--- src/rtl/wakeup_broadcaster.sv ---
// Wakeup broadcaster: buffers FU completions per source and broadcasts up to WB_WIDTH tags per cycle, round-robin.
// Latency: a completion accepted at an edge is broadcast at the earliest in the next cycle. Busy table updates at the edge.
// Backpressure: fu_ready_o is low when a source FIFO is full (registered count, no same-cycle pop credit) or during flush.
`ifndef WB_WIDTH
`define WB_WIDTH 2
`endif
`ifndef PHY_REG_NUM
`define PHY_REG_NUM 64
`endif

module wakeup_broadcaster #(
  parameter int NUM_SRC     = 4,
  parameter int WB_WIDTH    = `WB_WIDTH,
  parameter int PHY_REG_NUM = `PHY_REG_NUM,
  parameter int FIFO_DEPTH  = 2,
  parameter int NUM_ALLOC   = 2,
  parameter int NUM_LOOKUP  = 4,
  localparam int PW         = $clog2(PHY_REG_NUM)
) (
  input  logic                                 clk,
  input  logic                                 rst_n,
  input  logic                                 flush_i,
  input  logic [NUM_SRC-1:0]                   fu_valid_i,
  input  logic [NUM_SRC-1:0][PW-1:0]           fu_pdest_i,
  output logic [NUM_SRC-1:0]                   fu_ready_o,
  input  logic [NUM_ALLOC-1:0]                 alloc_valid_i,
  input  logic [NUM_ALLOC-1:0][PW-1:0]         alloc_pdest_i,
  input  logic [NUM_LOOKUP-1:0][PW-1:0]        lookup_preg_i,
  output logic [NUM_LOOKUP-1:0]                lookup_ready_o,
  output logic [WB_WIDTH-1:0]                  wb_o,
  output logic [WB_WIDTH-1:0][PW-1:0]          wb_pdest_o
);

  localparam int SW   = (NUM_SRC > 1) ? $clog2(NUM_SRC) : 1;
  localparam int PTRW = (FIFO_DEPTH > 1) ? $clog2(FIFO_DEPTH) : 1;
  localparam int MEMD = 1 << PTRW;
  localparam int CW   = $clog2(FIFO_DEPTH + 1);
  localparam int KW   = $clog2(WB_WIDTH + 1);

  typedef logic [PW-1:0] preg_t;

  preg_t            mem_q    [NUM_SRC][MEMD];
  preg_t            mem_d    [NUM_SRC][MEMD];
  logic [PTRW-1:0]  rd_ptr_q [NUM_SRC];
  logic [PTRW-1:0]  rd_ptr_d [NUM_SRC];
  logic [PTRW-1:0]  wr_ptr_q [NUM_SRC];
  logic [PTRW-1:0]  wr_ptr_d [NUM_SRC];
  logic [CW-1:0]    cnt_q    [NUM_SRC];
  logic [CW-1:0]    cnt_d    [NUM_SRC];
  logic [SW-1:0]    rr_q, rr_d;
  logic [PHY_REG_NUM-1:0] busy_q, busy_d;

  logic [NUM_SRC-1:0] push;
  logic [NUM_SRC-1:0] pop;
  logic [SW:0]        scan;
  logic [SW-1:0]      src;
  logic [KW-1:0]      k;

  // A source accepts while its registered count is below depth; flush blocks all pushes.
  always_comb begin
    for (int s = 0; s < NUM_SRC; s++) begin
      fu_ready_o[s] = (cnt_q[s] != CW'(FIFO_DEPTH)) & ~flush_i;
    end
    push = fu_valid_i & fu_ready_o;
  end

  // Round-robin scan from rr_q; the k-th non-empty head fills slot k, slots packed from 0.
  always_comb begin
    pop        = '0;
    wb_o       = '0;
    wb_pdest_o = '0;
    rr_d       = rr_q;
    k          = '0;
    scan       = '0;
    src        = '0;
    for (int i = 0; i < NUM_SRC; i++) begin
      scan = {1'b0, rr_q} + (SW+1)'(i);
      if (scan >= (SW+1)'(NUM_SRC)) scan = scan - (SW+1)'(NUM_SRC);
      src = scan[SW-1:0];
      if (!flush_i && (cnt_q[src] != '0) && (k < KW'(WB_WIDTH))) begin
        pop[src] = 1'b1;
        for (int j = 0; j < WB_WIDTH; j++) begin
          if (k == KW'(j)) begin
            wb_o[j]       = 1'b1;
            wb_pdest_o[j] = mem_q[src][rd_ptr_q[src]];
          end
        end
        rr_d = (src == SW'(NUM_SRC - 1)) ? '0 : src + 1'b1;
        k    = k + 1'b1;
      end
    end
  end

  // Per-source FIFO pointer/count update; pointers wrap explicitly at FIFO_DEPTH.
  always_comb begin
    mem_d = mem_q;
    for (int s = 0; s < NUM_SRC; s++) begin
      rd_ptr_d[s] = rd_ptr_q[s];
      wr_ptr_d[s] = wr_ptr_q[s];
      cnt_d[s]    = cnt_q[s];
      if (push[s]) begin
        mem_d[s][wr_ptr_q[s]] = fu_pdest_i[s];
        wr_ptr_d[s] = (wr_ptr_q[s] == PTRW'(FIFO_DEPTH - 1)) ? '0 : wr_ptr_q[s] + 1'b1;
      end
      if (pop[s]) begin
        rd_ptr_d[s] = (rd_ptr_q[s] == PTRW'(FIFO_DEPTH - 1)) ? '0 : rd_ptr_q[s] + 1'b1;
      end
      if (push[s] && !pop[s])      cnt_d[s] = cnt_q[s] + 1'b1;
      else if (!push[s] && pop[s]) cnt_d[s] = cnt_q[s] - 1'b1;
      if (flush_i) begin
        rd_ptr_d[s] = '0;
        wr_ptr_d[s] = '0;
        cnt_d[s]    = '0;
      end
    end
  end

  // Busy table: broadcasts clear, allocations set afterwards so a new mapping wins; preg 0 stays ready.
  always_comb begin
    busy_d = busy_q;
    for (int j = 0; j < WB_WIDTH; j++) begin
      if (wb_o[j]) busy_d[wb_pdest_o[j]] = 1'b0;
    end
    for (int a = 0; a < NUM_ALLOC; a++) begin
      if (alloc_valid_i[a] && (alloc_pdest_i[a] != '0)) busy_d[alloc_pdest_i[a]] = 1'b1;
    end
    busy_d[0] = 1'b0;
    if (flush_i) busy_d = '0;
  end

  // Dispatch lookup sees the registered table plus this cycle's broadcasts, so no wakeup is missed.
  always_comb begin
    for (int i = 0; i < NUM_LOOKUP; i++) begin
      lookup_ready_o[i] = ~busy_q[lookup_preg_i[i]];
      for (int j = 0; j < WB_WIDTH; j++) begin
        if (wb_o[j] && (wb_pdest_o[j] == lookup_preg_i[i])) lookup_ready_o[i] = 1'b1;
      end
    end
  end

  // State registers; asynchronous reset drops all buffered completions.
  always_ff @(posedge clk or negedge rst_n) begin
    if (!rst_n) begin
      for (int s = 0; s < NUM_SRC; s++) begin
        for (int e = 0; e < MEMD; e++) mem_q[s][e] <= '0;
        rd_ptr_q[s] <= '0;
        wr_ptr_q[s] <= '0;
        cnt_q[s]    <= '0;
      end
      rr_q   <= '0;
      busy_q <= '0;
    end else begin
      mem_q    <= mem_d;
      rd_ptr_q <= rd_ptr_d;
      wr_ptr_q <= wr_ptr_d;
      cnt_q    <= cnt_d;
      rr_q     <= rr_d;
      busy_q   <= busy_d;
    end
  end

endmodule

--- config.mk ---
export PLATFORM = asap7
export DESIGN_NAME = wakeup_broadcaster
export DESIGN_NICKNAME = d
export VERILOG_FILES = /design/src/rtl/wakeup_broadcaster.sv
export SDC_FILE = /design/constraint.sdc
export NUM_CORES = 1
export LEC_CHECK = 0
export BUFFER_PORTS_ARGS = -buffer_cell BUFx3_ASAP7_75t_R
export CAP_MARGIN = 20
export CORE_UTILIZATION = 45
export CORNER = TC
export CTS_CLUSTER_DIAMETER = 10
export DETAILED_ROUTE_END_ITERATION = 6
export PLACE_DENSITY = 0.64
export SYNTH_ARGS = -nofsm -noshare
export SYNTH_HDL_FRONTEND = slang
export SYNTH_SLANG_ARGS = --single-unit
export TNS_END_PERCENT = 20
--- constraint.sdc ---
# times in ps, capacitances in fF
create_clock -name clk -period 1265 [get_ports clk]
set_input_delay 63.25 -clock clk [delete_from_list [all_inputs] [get_ports clk]]
set_output_delay 63.25 -clock clk [all_outputs]
set_load 3 [all_outputs]
--- asap7_excerpts/config.mk ---
# From asap7/config.mk (excerpt)
# The design's config.mk overrides what is set with ?=.
export DONT_USE_CELLS          = *x1p*_ASAP7* *xp*_ASAP7*
export DONT_USE_CELLS          += SDF* ICG*
export PLACE_DENSITY ?= 0.60
export MIN_ROUTING_LAYER       ?= M2
export MIN_CLK_ROUTING_LAYER   ?= M4
export MAX_ROUTING_LAYER       ?= M7
--- asap7_excerpts/tech.lef ---
# From asap7/lef/asap7_tech_1x_201209.lef (excerpt)
LAYER M1
  TYPE ROUTING ;
  DIRECTION VERTICAL ;
  PITCH 0.036 ;
  WIDTH 0.018 ;
END M1
LAYER M2
  TYPE ROUTING ;
  DIRECTION HORIZONTAL ;
  WIDTH 0.018 ;
  PITCH 0.045 0.036 ;
END M2
LAYER M3
  TYPE ROUTING ;
  DIRECTION VERTICAL ;
  PITCH 0.036 ;
  WIDTH 0.018 ;
END M3
LAYER M4
  TYPE ROUTING ;
  DIRECTION HORIZONTAL ;
  PITCH 0.048 ;
  WIDTH 0.024 ;
END M4
LAYER M5
  TYPE ROUTING ;
  DIRECTION VERTICAL ;
  PITCH 0.048 ;
  WIDTH 0.024 ;
END M5
LAYER M6
  TYPE ROUTING ;
  DIRECTION HORIZONTAL ;
  PITCH 0.064 ;
  WIDTH 0.032 ;
END M6
LAYER M7
  TYPE ROUTING ;
  DIRECTION VERTICAL ;
  PITCH 0.064 ;
  WIDTH 0.032 ;
  TYPE ROUTING ;
  DIRECTION VERTICAL ;
END M7
# From asap7/lef/asap7sc7p5t_28_R_1x_220121a.lef (excerpt)
SITE asap7sc7p5t
  CLASS CORE ;
  SIZE 0.054 BY 0.270 ;
END asap7sc7p5t
--- asap7_excerpts/setRC.tcl ---
# From asap7/setRC.tcl (excerpt)
# Resistance in kohm and capacitance in fF, per um of wire. Final timing uses extracted values instead.
set_layer_rc -layer M2 -resistance 4.62311E-02 -capacitance 1.84542E-01
set_layer_rc -layer M3 -resistance 3.63251E-02 -capacitance 1.53955E-01
set_layer_rc -layer M4 -resistance 2.03083E-02 -capacitance 1.89434E-01
set_layer_rc -layer M5 -resistance 1.93005E-02 -capacitance 1.71593E-01
set_layer_rc -layer M6 -resistance 1.18619E-02 -capacitance 1.76146E-01
set_layer_rc -layer M7 -resistance 1.25311E-02 -capacitance 1.47030E-01
set_wire_rc -signal -resistance 3.23151E-02 -capacitance 1.73323E-01
set_wire_rc -clock -resistance 5.13971E-02 -capacitance 1.44549E-01
--- asap7_excerpts/cells.lib ---
/* An excerpt, not the whole library; the values are those that the flow read. Cells: for some kinds
   of gate, the type with the most instances after synthesis. Some cells of the worst setup path
   after synthesis are included. Some of that path's arcs have their delay table, with only the
   index points near the path's slews and loads. Where several tables fit an arc's edges, the
   slowest sets its delay; tables that set no delay on this path are left out. The other tables are
   samples, cut to their first index points. All files have the units and conditions of the first.
   Everything else is left out. */
/* asap7/lib/NLDM/asap7sc7p5t_AO_RVT_TT_nldm_211120.lib.gz */
library (asap7sc7p5t_AO_RVT_TT_nldm_211120) {
  delay_model : table_lookup;
  capacitive_load_unit (1,ff);
  leakage_power_unit : "1pW";
  time_unit : "1ps";
  voltage_unit : "1V";
  input_threshold_pct_fall : 50;
  input_threshold_pct_rise : 50;
  nom_temperature : 25;
  nom_voltage : 0.7;
  output_threshold_pct_fall : 50;
  output_threshold_pct_rise : 50;
  slew_lower_threshold_pct_fall : 10;
  slew_lower_threshold_pct_rise : 10;
  slew_upper_threshold_pct_fall : 90;
  slew_upper_threshold_pct_rise : 90;
  operating_conditions (PVT_0P7V_25C) {
    process : 1;
    temperature : 25;
    voltage : 0.7;
  }
  lu_table_template (delay_template_7x7_x1) {
    variable_1 : input_net_transition;
    variable_2 : total_output_net_capacitance;
  }
  cell (AO211x2_ASAP7_75t_R) {
    area : 0.23328;
    pin (Y) {
      direction : output;
      function : "(A1 * A2) + (B) + (C)";
      timing () {
        related_pin : "A1";
        timing_sense : positive_unate;
        timing_type : combinational;
        cell_rise (delay_template_7x7_x1) {
          index_1 ("10, 20");
          index_2 ("2.88, 5.76");
          values ( \
            "32.4394, 39.0943", \
            "35.4667, 42.0946" \
          );
        }
      }
    }
    pin (A1) {
      direction : input;
      capacitance : 0.904652;
    }
    pin (A2) {
      direction : input;
      capacitance : 0.85239;
    }
    pin (B) {
      direction : input;
      capacitance : 0.820134;
    }
    pin (C) {
      direction : input;
      capacitance : 0.859869;
    }
  }
  cell (AO21x1_ASAP7_75t_R) {
    area : 0.08748;
    leakage_power () {
      value : 121.333;
    }
    pin (Y) {
      direction : output;
      function : "(A1 * A2) + (B)";
    }
    pin (A1) {
      direction : input;
      capacitance : 0.556025;
    }
    pin (A2) {
      direction : input;
      capacitance : 0.57002;
    }
    pin (B) {
      direction : input;
      capacitance : 0.570737;
    }
  }
}
/* asap7/lib/NLDM/asap7sc7p5t_INVBUF_RVT_TT_nldm_220122.lib.gz */
library (asap7sc7p5t_INVBUF_RVT_TT_nldm_211120) {
  lu_table_template (delay_template_7x7_x1) {
    variable_1 : input_net_transition;
    variable_2 : total_output_net_capacitance;
  }
  cell (BUFx12f_ASAP7_75t_R) {
    area : 0.26244;
    pin (Y) {
      direction : output;
      function : "A";
      timing () {
        related_pin : "A";
        timing_sense : positive_unate;
        timing_type : combinational;
        cell_fall (delay_template_7x7_x1) {
          index_1 ("10, 20, 40");
          index_2 ("5.76, 11.52");
          values ( \
            "18.1214, 20.4883", \
            "21.6225, 23.9807", \
            "27.5888, 30.0249" \
          );
        }
      }
    }
    pin (A) {
      direction : input;
      capacitance : 2.34288;
    }
  }
  cell (INVx1_ASAP7_75t_R) {
    area : 0.04374;
    leakage_power () {
      value : 51.1588;
    }
    pin (Y) {
      direction : output;
      function : "!A";
    }
    pin (A) {
      direction : input;
      capacitance : 0.619928;
    }
  }
  cell (INVx2_ASAP7_75t_R) {
    area : 0.05832;
    pin (Y) {
      direction : output;
      function : "!A";
      timing () {
        related_pin : "A";
        timing_sense : negative_unate;
        timing_type : combinational;
        cell_fall (delay_template_7x7_x1) {
          index_1 ("20, 40, 80, 160");
          index_2 ("5.76, 11.52, 23.04");
          values ( \
            "18.1067, 27.4291, 46.1422", \
            "24.2315, 34.7631, 53.3924", \
            "32.6405, 46.77, 67.9027", \
            "43.4081, 62.7872, 91.71" \
          );
        }
      }
    }
    pin (A) {
      direction : input;
      capacitance : 1.19281;
    }
  }
}
/* asap7/lib/NLDM/asap7sc7p5t_OA_RVT_TT_nldm_211120.lib.gz */
library (asap7sc7p5t_OA_RVT_TT_nldm_211120) {
  power_lut_template (power_template_7x7_x1) {
    variable_1 : input_transition_time;
    variable_2 : total_output_net_capacitance;
  }
  cell (OA211x2_ASAP7_75t_R) {
    area : 0.11664;
    leakage_power () {
      value : 158.446;
    }
    pin (Y) {
      direction : output;
      function : "(A1 * B * C) + (A2 * B * C)";
      internal_power () {
        related_pin : "C";
        when : "(!A1 * A2 * B)";
        rise_power (power_template_7x7_x1) {
          index_1 ("5, 10, 20");
          index_2 ("1.44, 2.88, 5.76");
          values ( \
            "0.182451, 0.188444, 0.196101", \
            "0.18054, 0.186668, 0.194851", \
            "0.179179, 0.184837, 0.192528" \
          );
        }
      }
    }
    pin (A1) {
      direction : input;
      capacitance : 0.488092;
    }
    pin (A2) {
      direction : input;
      capacitance : 0.516908;
    }
    pin (B) {
      direction : input;
      capacitance : 0.393812;
    }
    pin (C) {
      direction : input;
      capacitance : 0.404454;
    }
  }
}
/* asap7/lib/NLDM/asap7sc7p5t_SIMPLE_RVT_TT_nldm_211120.lib.gz */
library (asap7sc7p5t_SIMPLE_RVT_TT_nldm_211120) {
  lu_table_template (delay_template_7x7_x1) {
    variable_1 : input_net_transition;
    variable_2 : total_output_net_capacitance;
  }
  power_lut_template (power_template_7x7_x1) {
    variable_1 : input_transition_time;
    variable_2 : total_output_net_capacitance;
  }
  cell (AND4x1_ASAP7_75t_R) {
    area : 0.10206;
    pin (Y) {
      direction : output;
      function : "(A * B * C * D)";
      timing () {
        related_pin : "C";
        timing_sense : positive_unate;
        timing_type : combinational;
        cell_rise (delay_template_7x7_x1) {
          index_1 ("5, 10");
          index_2 ("0.72, 1.44");
          values ( \
            "29.1227, 33.2844", \
            "30.149, 34.2981" \
          );
        }
      }
    }
    pin (A) {
      direction : input;
      capacitance : 0.59462;
    }
    pin (B) {
      direction : input;
      capacitance : 0.552521;
    }
    pin (C) {
      direction : input;
      capacitance : 0.549304;
    }
    pin (D) {
      direction : input;
      capacitance : 0.567779;
    }
  }
  cell (NAND2x1_ASAP7_75t_R) {
    area : 0.08748;
    leakage_power () {
      value : 91.2355;
    }
    pin (Y) {
      direction : output;
      function : "(!A) + (!B)";
      internal_power () {
        related_pin : "B";
        rise_power (power_template_7x7_x1) {
          index_1 ("5, 10, 20");
          index_2 ("0.72, 1.44, 2.88");
          values ( \
            "0.193895, 0.201608, 0.207855", \
            "0.186267, 0.19231, 0.1993", \
            "0.178721, 0.183319, 0.190284" \
          );
        }
      }
    }
    pin (A) {
      direction : input;
      capacitance : 0.990183;
    }
    pin (B) {
      direction : input;
      capacitance : 0.990331;
    }
  }
  cell (OR3x1_ASAP7_75t_R) {
    area : 0.08748;
    pin (Y) {
      direction : output;
      function : "(A) + (B) + (C)";
      timing () {
        related_pin : "C";
        timing_sense : positive_unate;
        timing_type : combinational;
        cell_fall (delay_template_7x7_x1) {
          index_1 ("5, 10, 20");
          index_2 ("1.44, 2.88, 5.76");
          values ( \
            "31.5357, 37.4773, 47.77", \
            "32.6708, 38.621, 48.8835", \
            "34.7543, 40.6799, 50.9759" \
          );
        }
      }
    }
    pin (A) {
      direction : input;
      capacitance : 0.591509;
    }
    pin (B) {
      direction : input;
      capacitance : 0.553062;
    }
    pin (C) {
      direction : input;
      capacitance : 0.553348;
    }
  }
  cell (XNOR2x2_ASAP7_75t_R) {
    area : 0.16038;
    pin (Y) {
      direction : output;
      function : "(A * B) + (!A * !B)";
      timing () {
        related_pin : "B";
        timing_sense : negative_unate;
        timing_type : combinational;
        when : "!A";
        cell_rise (delay_template_7x7_x1) {
          index_1 ("20, 40");
          index_2 ("1.44, 2.88, 5.76");
          values ( \
            "32.7222, 36.0274, 42.0367", \
            "37.669, 40.9712, 46.978" \
          );
        }
      }
    }
    pin (A) {
      direction : input;
      capacitance : 0.972655;
    }
    pin (B) {
      direction : input;
      capacitance : 0.940348;
    }
  }
}
; Cells and area after synthesis, for the excerpt's cell types
[synth_cell_usage]
columns = cell_type, count, total_area_um2
row1 = OA211x2, 215, 25.078
row2 = NAND2x1, 155, 13.559
row3 = INVx1, 138, 6.036
row4 = AO21x1, 137, 11.985
row5 = OR3x1, 67, 5.861
row6 = XNOR2x2, 46, 7.377
row7 = AND4x1, 26, 2.654
row8 = AO211x2, 15, 3.499
row9 = INVx2, 8, 0.467
row10 = BUFx12f, 1, 0.262
row11 = other types (32), 897, 130.054
row12 = total, 1705, 206.832

; Slew, load and delay along the worst setup path after synthesis
; Ideal clock, no wire load.
[synth_path_start]
path_type = flip-flop to output port
launch_clk_at_ps = 0.0
[synth_path_arcs]
columns = cell_type, pins, edge_in_out, input_slew_ps, fanout, load_fF, arc_delay_ps, t_out_ps
row1 = DFFASRHQNx1, CLK to QN, rise to fall, 0.0, 1, 1.20, 54.5, 54.5
row2 = BUFx6f, A to Y, fall to fall, 25.6, 9, 9.25, 27.5, 82.0
row3 = BUFx12f, A to Y, fall to fall, 15.5, 10, 7.53, 20.8, 102.8
row4 = BUFx3, A to Y, fall to fall, 9.8, 10, 7.39, 26.1, 128.9
row5 = OA211x2, B to Y, fall to fall, 21.0, 1, 0.52, 37.9, 166.8
row6 = OA211x2, A2 to Y, fall to fall, 12.4, 1, 0.55, 31.2, 198.0
row7 = OR3x1, C to Y, fall to fall, 12.5, 3, 1.92, 35.2, 233.2
row8 = AO221x1, A1 to Y, fall to fall, 19.9, 1, 1.11, 34.0, 267.2
row9 = AOI21x1, A1 to Y, fall to rise, 14.9, 8, 6.37, 34.7, 301.9
row10 = INVx2, A to Y, rise to fall, 61.0, 6, 6.19, 29.6, 331.4
row11 = XNOR2x2, B to Y, fall to rise, 33.7, 1, 0.55, 34.1, 365.5
row12 = AND4x1, C to Y, rise to rise, 9.3, 1, 0.89, 31.0, 396.5
row13 = AO211x2, A1 to Y, rise to rise, 16.1, 1, 3.00, 34.6, 431.1
[synth_capture]
arrival_time_ps = 431.1
t_required_ps = 1201.8
slack_ps = 770.7

==> results.json <==
{
  "max-vdd-ir-drop_mv": 2.51,
  "via_count": 18300,
  "cts.path.max_buffers": 2,
  "drt_iter0_drc": 729,
  "crit_path_start_kind": "flip-flop",
  "period_share_pct": 68.0,
  "slew_headroom_pct": 16.1,
  "grt_pass1_wl_um": 8890,
  "htreeDepth": 4,
  "rsz0062_at_grt": "no",
  "cts_hold_buf": 0,
  "synthXorXnorAreaFrac_pct": 3.57,
  "period_needed_ps": 860,
  "start_util_pct": 45.3,
  "synthTopCellsByArea": "DFFASRHQNx1, OA211x2, NAND2x1",
  "gp_congestion": 0.641,
  "skew_ps": 5.56,
  "yosys_warnings": 1,
  "syn_area_um2": 207,
  "fin_setup_tns_ps": 0,
  "synth_cell_types": 42,
  "cts_buffers": 17,
  "synth-compound-area-share_pct": 40.2,
  "grt_max_degree": 83,
  "synthCells": 1705,
  "clk_pin_slew_worst_paths_ps": 14,
  "clk_latency_ps": 79,
  "cts_sinks": 129,
  "cp.arrival_ps": 797,
  "postSynth.topFlopCell": "DFFASRHQNx1",
  "die_area_um2": 549,
  "setup_viol": 0,
  "synth_simple_gate_area_share_pct": 23.4,
  "rows": 79,
  "finalHoldViolCount": 0,
  "drv_cap": 0,
  "port_buffers": 90,
  "post_route_cells_drive_above_1_share_pct": 32.0,
  "crit_fanout": 32,
  "synth_fa_ha_area_share_pct": 0.0634,
  "postCtsSetupBuffers": 0,
  "seq_area_frac_synth_pct": 23.6,
  "cts_root_buf": "BUFx8",
  "cp-end-kind": "output pin",
  "grt_pass1_vias": 14900,
  "num_antenna_cells": 0,
  "die_y_um": 23.4,
  "drc": 0,
  "min_path_type": "primary input to flip-flop",
  "num_io_pins": 91,
  "powerDensity_nw_per_um2": 5540,
  "die_w_um": 23.4,
  "p_leak_nw": 161,
  "finalMaxSlewViolations": 0,
  "total_power_mw": 1.22,
  "synth_top_area_share_pct": 23.6,
  "wl_per_cell_um": 3.11,
  "tightest_slew_ps": 268,
  "cts_resized": 0,
  "vias_per_cell": 9.28,
  "yosysTopAreaCell": "DFFASRHQNx1",
  "area_growth_pct": 6.67,
  "async_reset_ff_share_pct": 100,
  "syn_avg_cell_area_um2": 0.121,
  "drtPass1Iterations": 5,
  "place_hpwl_um": 4670,
  "path_class": "flip-flop to output pin",
  "required_ps": 1202,
  "cts_tree": "done",
  "overflow": 0,
  "core-area_um2": 456,
  "status": "completed",
  "wirelength_um": 6120,
  "ant_nets": 0,
  "grt_use_total_pct": 12.9,
  "ys_ff_latch": 129,
  "max_freq_mhz": 1160,
  "nets": 1870,
  "synth_comb_area_leader": "compound AO/OA/AOI/OAI gates"
}
cells in the final DEF, fill, tap and decap left out, types with 5 or more instances in the layout:
| cell type | count |
|---|---|
| OA211x2 | 215 |
| NAND2x1 | 155 |
| INVx1 | 138 |
| AO21x1 | 137 |
| DFFASRHQNx1 | 129 |
| TIEHIx1 | 129 |
| BUFx3 | 97 |
| AND3x1 | 92 |
| AND2x2 | 76 |
| OR3x1 | 67 |
| AOI21x1 | 63 |
| NOR2x1 | 62 |
| OA21x2 | 61 |
| AO221x1 | 61 |
| AOI22x1 | 60 |
| XNOR2x2 | 46 |
| AO32x1 | 29 |
| AND4x1 | 26 |
| OR4x1 | 24 |
| OAI21x1 | 21 |
| AOI221x1 | 18 |
| OR2x2 | 16 |
| BUFx16f | 16 |
| AO211x2 | 15 |
| INVx2 | 8 |
| AOI211x1 | 5 |
| AND3x2 | 5 |
| AO22x1 | 5 |
| INVx4 | 5 |
| NOR3x1 | 5 |
state kept, by name, summed over array words and instances (netlist names):
| register | flops |
|---|---|
| cnt_q | 8 |
| rd_ptr_q | 4 |
| mem_q | 48 |
| wr_ptr_q | 4 |
| rr_q | 2 |
| busy_q | 63 |
layer usage:
metal	up-vias	GRT usage, %	wire (um)	share of wire (%)
M7	-	0	0	0
M2	9989	33.5	2360	39
M6	0	0	12	0.20
M1	6385	-	-	-
M4	145	4.13	892	15
M5	6	2.27	126	2.1
M3	1764	23.5	2730	45
synth_stat cells, drive strengths merged (60+ instances only):
library cell,number
OA211,215
NAND2,156
BUF,150
INV,150
AO21,137
DFFASRHQN,129
AND3,97
AND2,77
OR3,67
AOI21,63
NOR2,62
AO221,61
OA21,61
AOI22,60
per-stage QoR:
| stage | std cells | worst slack (ps) | utilization (%) | instance area (um^2) | hold WS, ps |
|---|---|---|---|---|---|
| final | 1971 | 405 | 48.4 | 221 | 4.27 |
| after global routing | 1971 | 375 | 48.4 | 221 | 0.0804 |
| after CTS | 1969 | 413 | 48.3 | 220 | 0.0124 |
| after detailed placement | 1938 | 497 | 46.8 | 214 | 70.5 |
| after global placement | 1938 | 509 | 46.8 | 214 | 69.9 |
| after floorplan | 1833 | 771 | - | 212 | 42.1 |
final timing paths:
kind                                endpoint           start  cells after the start  slack (ps)
setup / recovery           lookup_ready_o[0]         rr_q[1]                     10         405
setup reg to reg                  busy_q[56]         rr_q[1]                      8         518
min in group asynchronous          mem_q[20]           rst_n                      1           8
hold / removal                     mem_q[12]  fu_pdest_i[12]                      2           4
hold reg to reg                  wr_ptr_q[2]     wr_ptr_q[2]                      2          71
max in group asynchronous         busy_q[38]           rst_n                      2        1061
worst max-delay path: stages, from the launching register on:
cell         delay, ps
DFFASRHQNx1        136
INVx2              103
OA211x2             80
AOI211x1            89
AND4x1              75
NOR2x1              22
AO32x1              81
XNOR2x2             46
AND3x1              26
AO211x2             30
BUFx3               21
power breakdown:
group / switching, mW / total, mW / internal (mW)
logic: 0.489 / 0.872 / 0.383
clock network: 0.0614 / 0.165 / 0.103
registers: 0.0501 / 0.184 / 0.134
cells by family (layout without fill, tap and decap cells):
kind of cell               Yosys count  in the layout
DFF                                129            129
buffers and inverters              300            280
and+or+nand+nor                    536            536
adders and majority gates            1              1
xor gates and xnor gates            46             46
other                                1            129
AOI/OAI and AO/OA                  692            692
cell type report:
cell class / count / area (um^2)
Fill cell: 2485 / 235
Tie cell: 129 / 5.64
Clock buffer: 21 / 5.96
Sequential cell: 129 / 48.9
Tap cell: 158 / 4.61
Inverter: 150 / 6.82
Timing Repair Buffer: 99 / 8.63
Clock inverter: 10 / 0.933
Multi-Input combinational cell: 1275 / 139
Power figures use the tool's default switching activity.
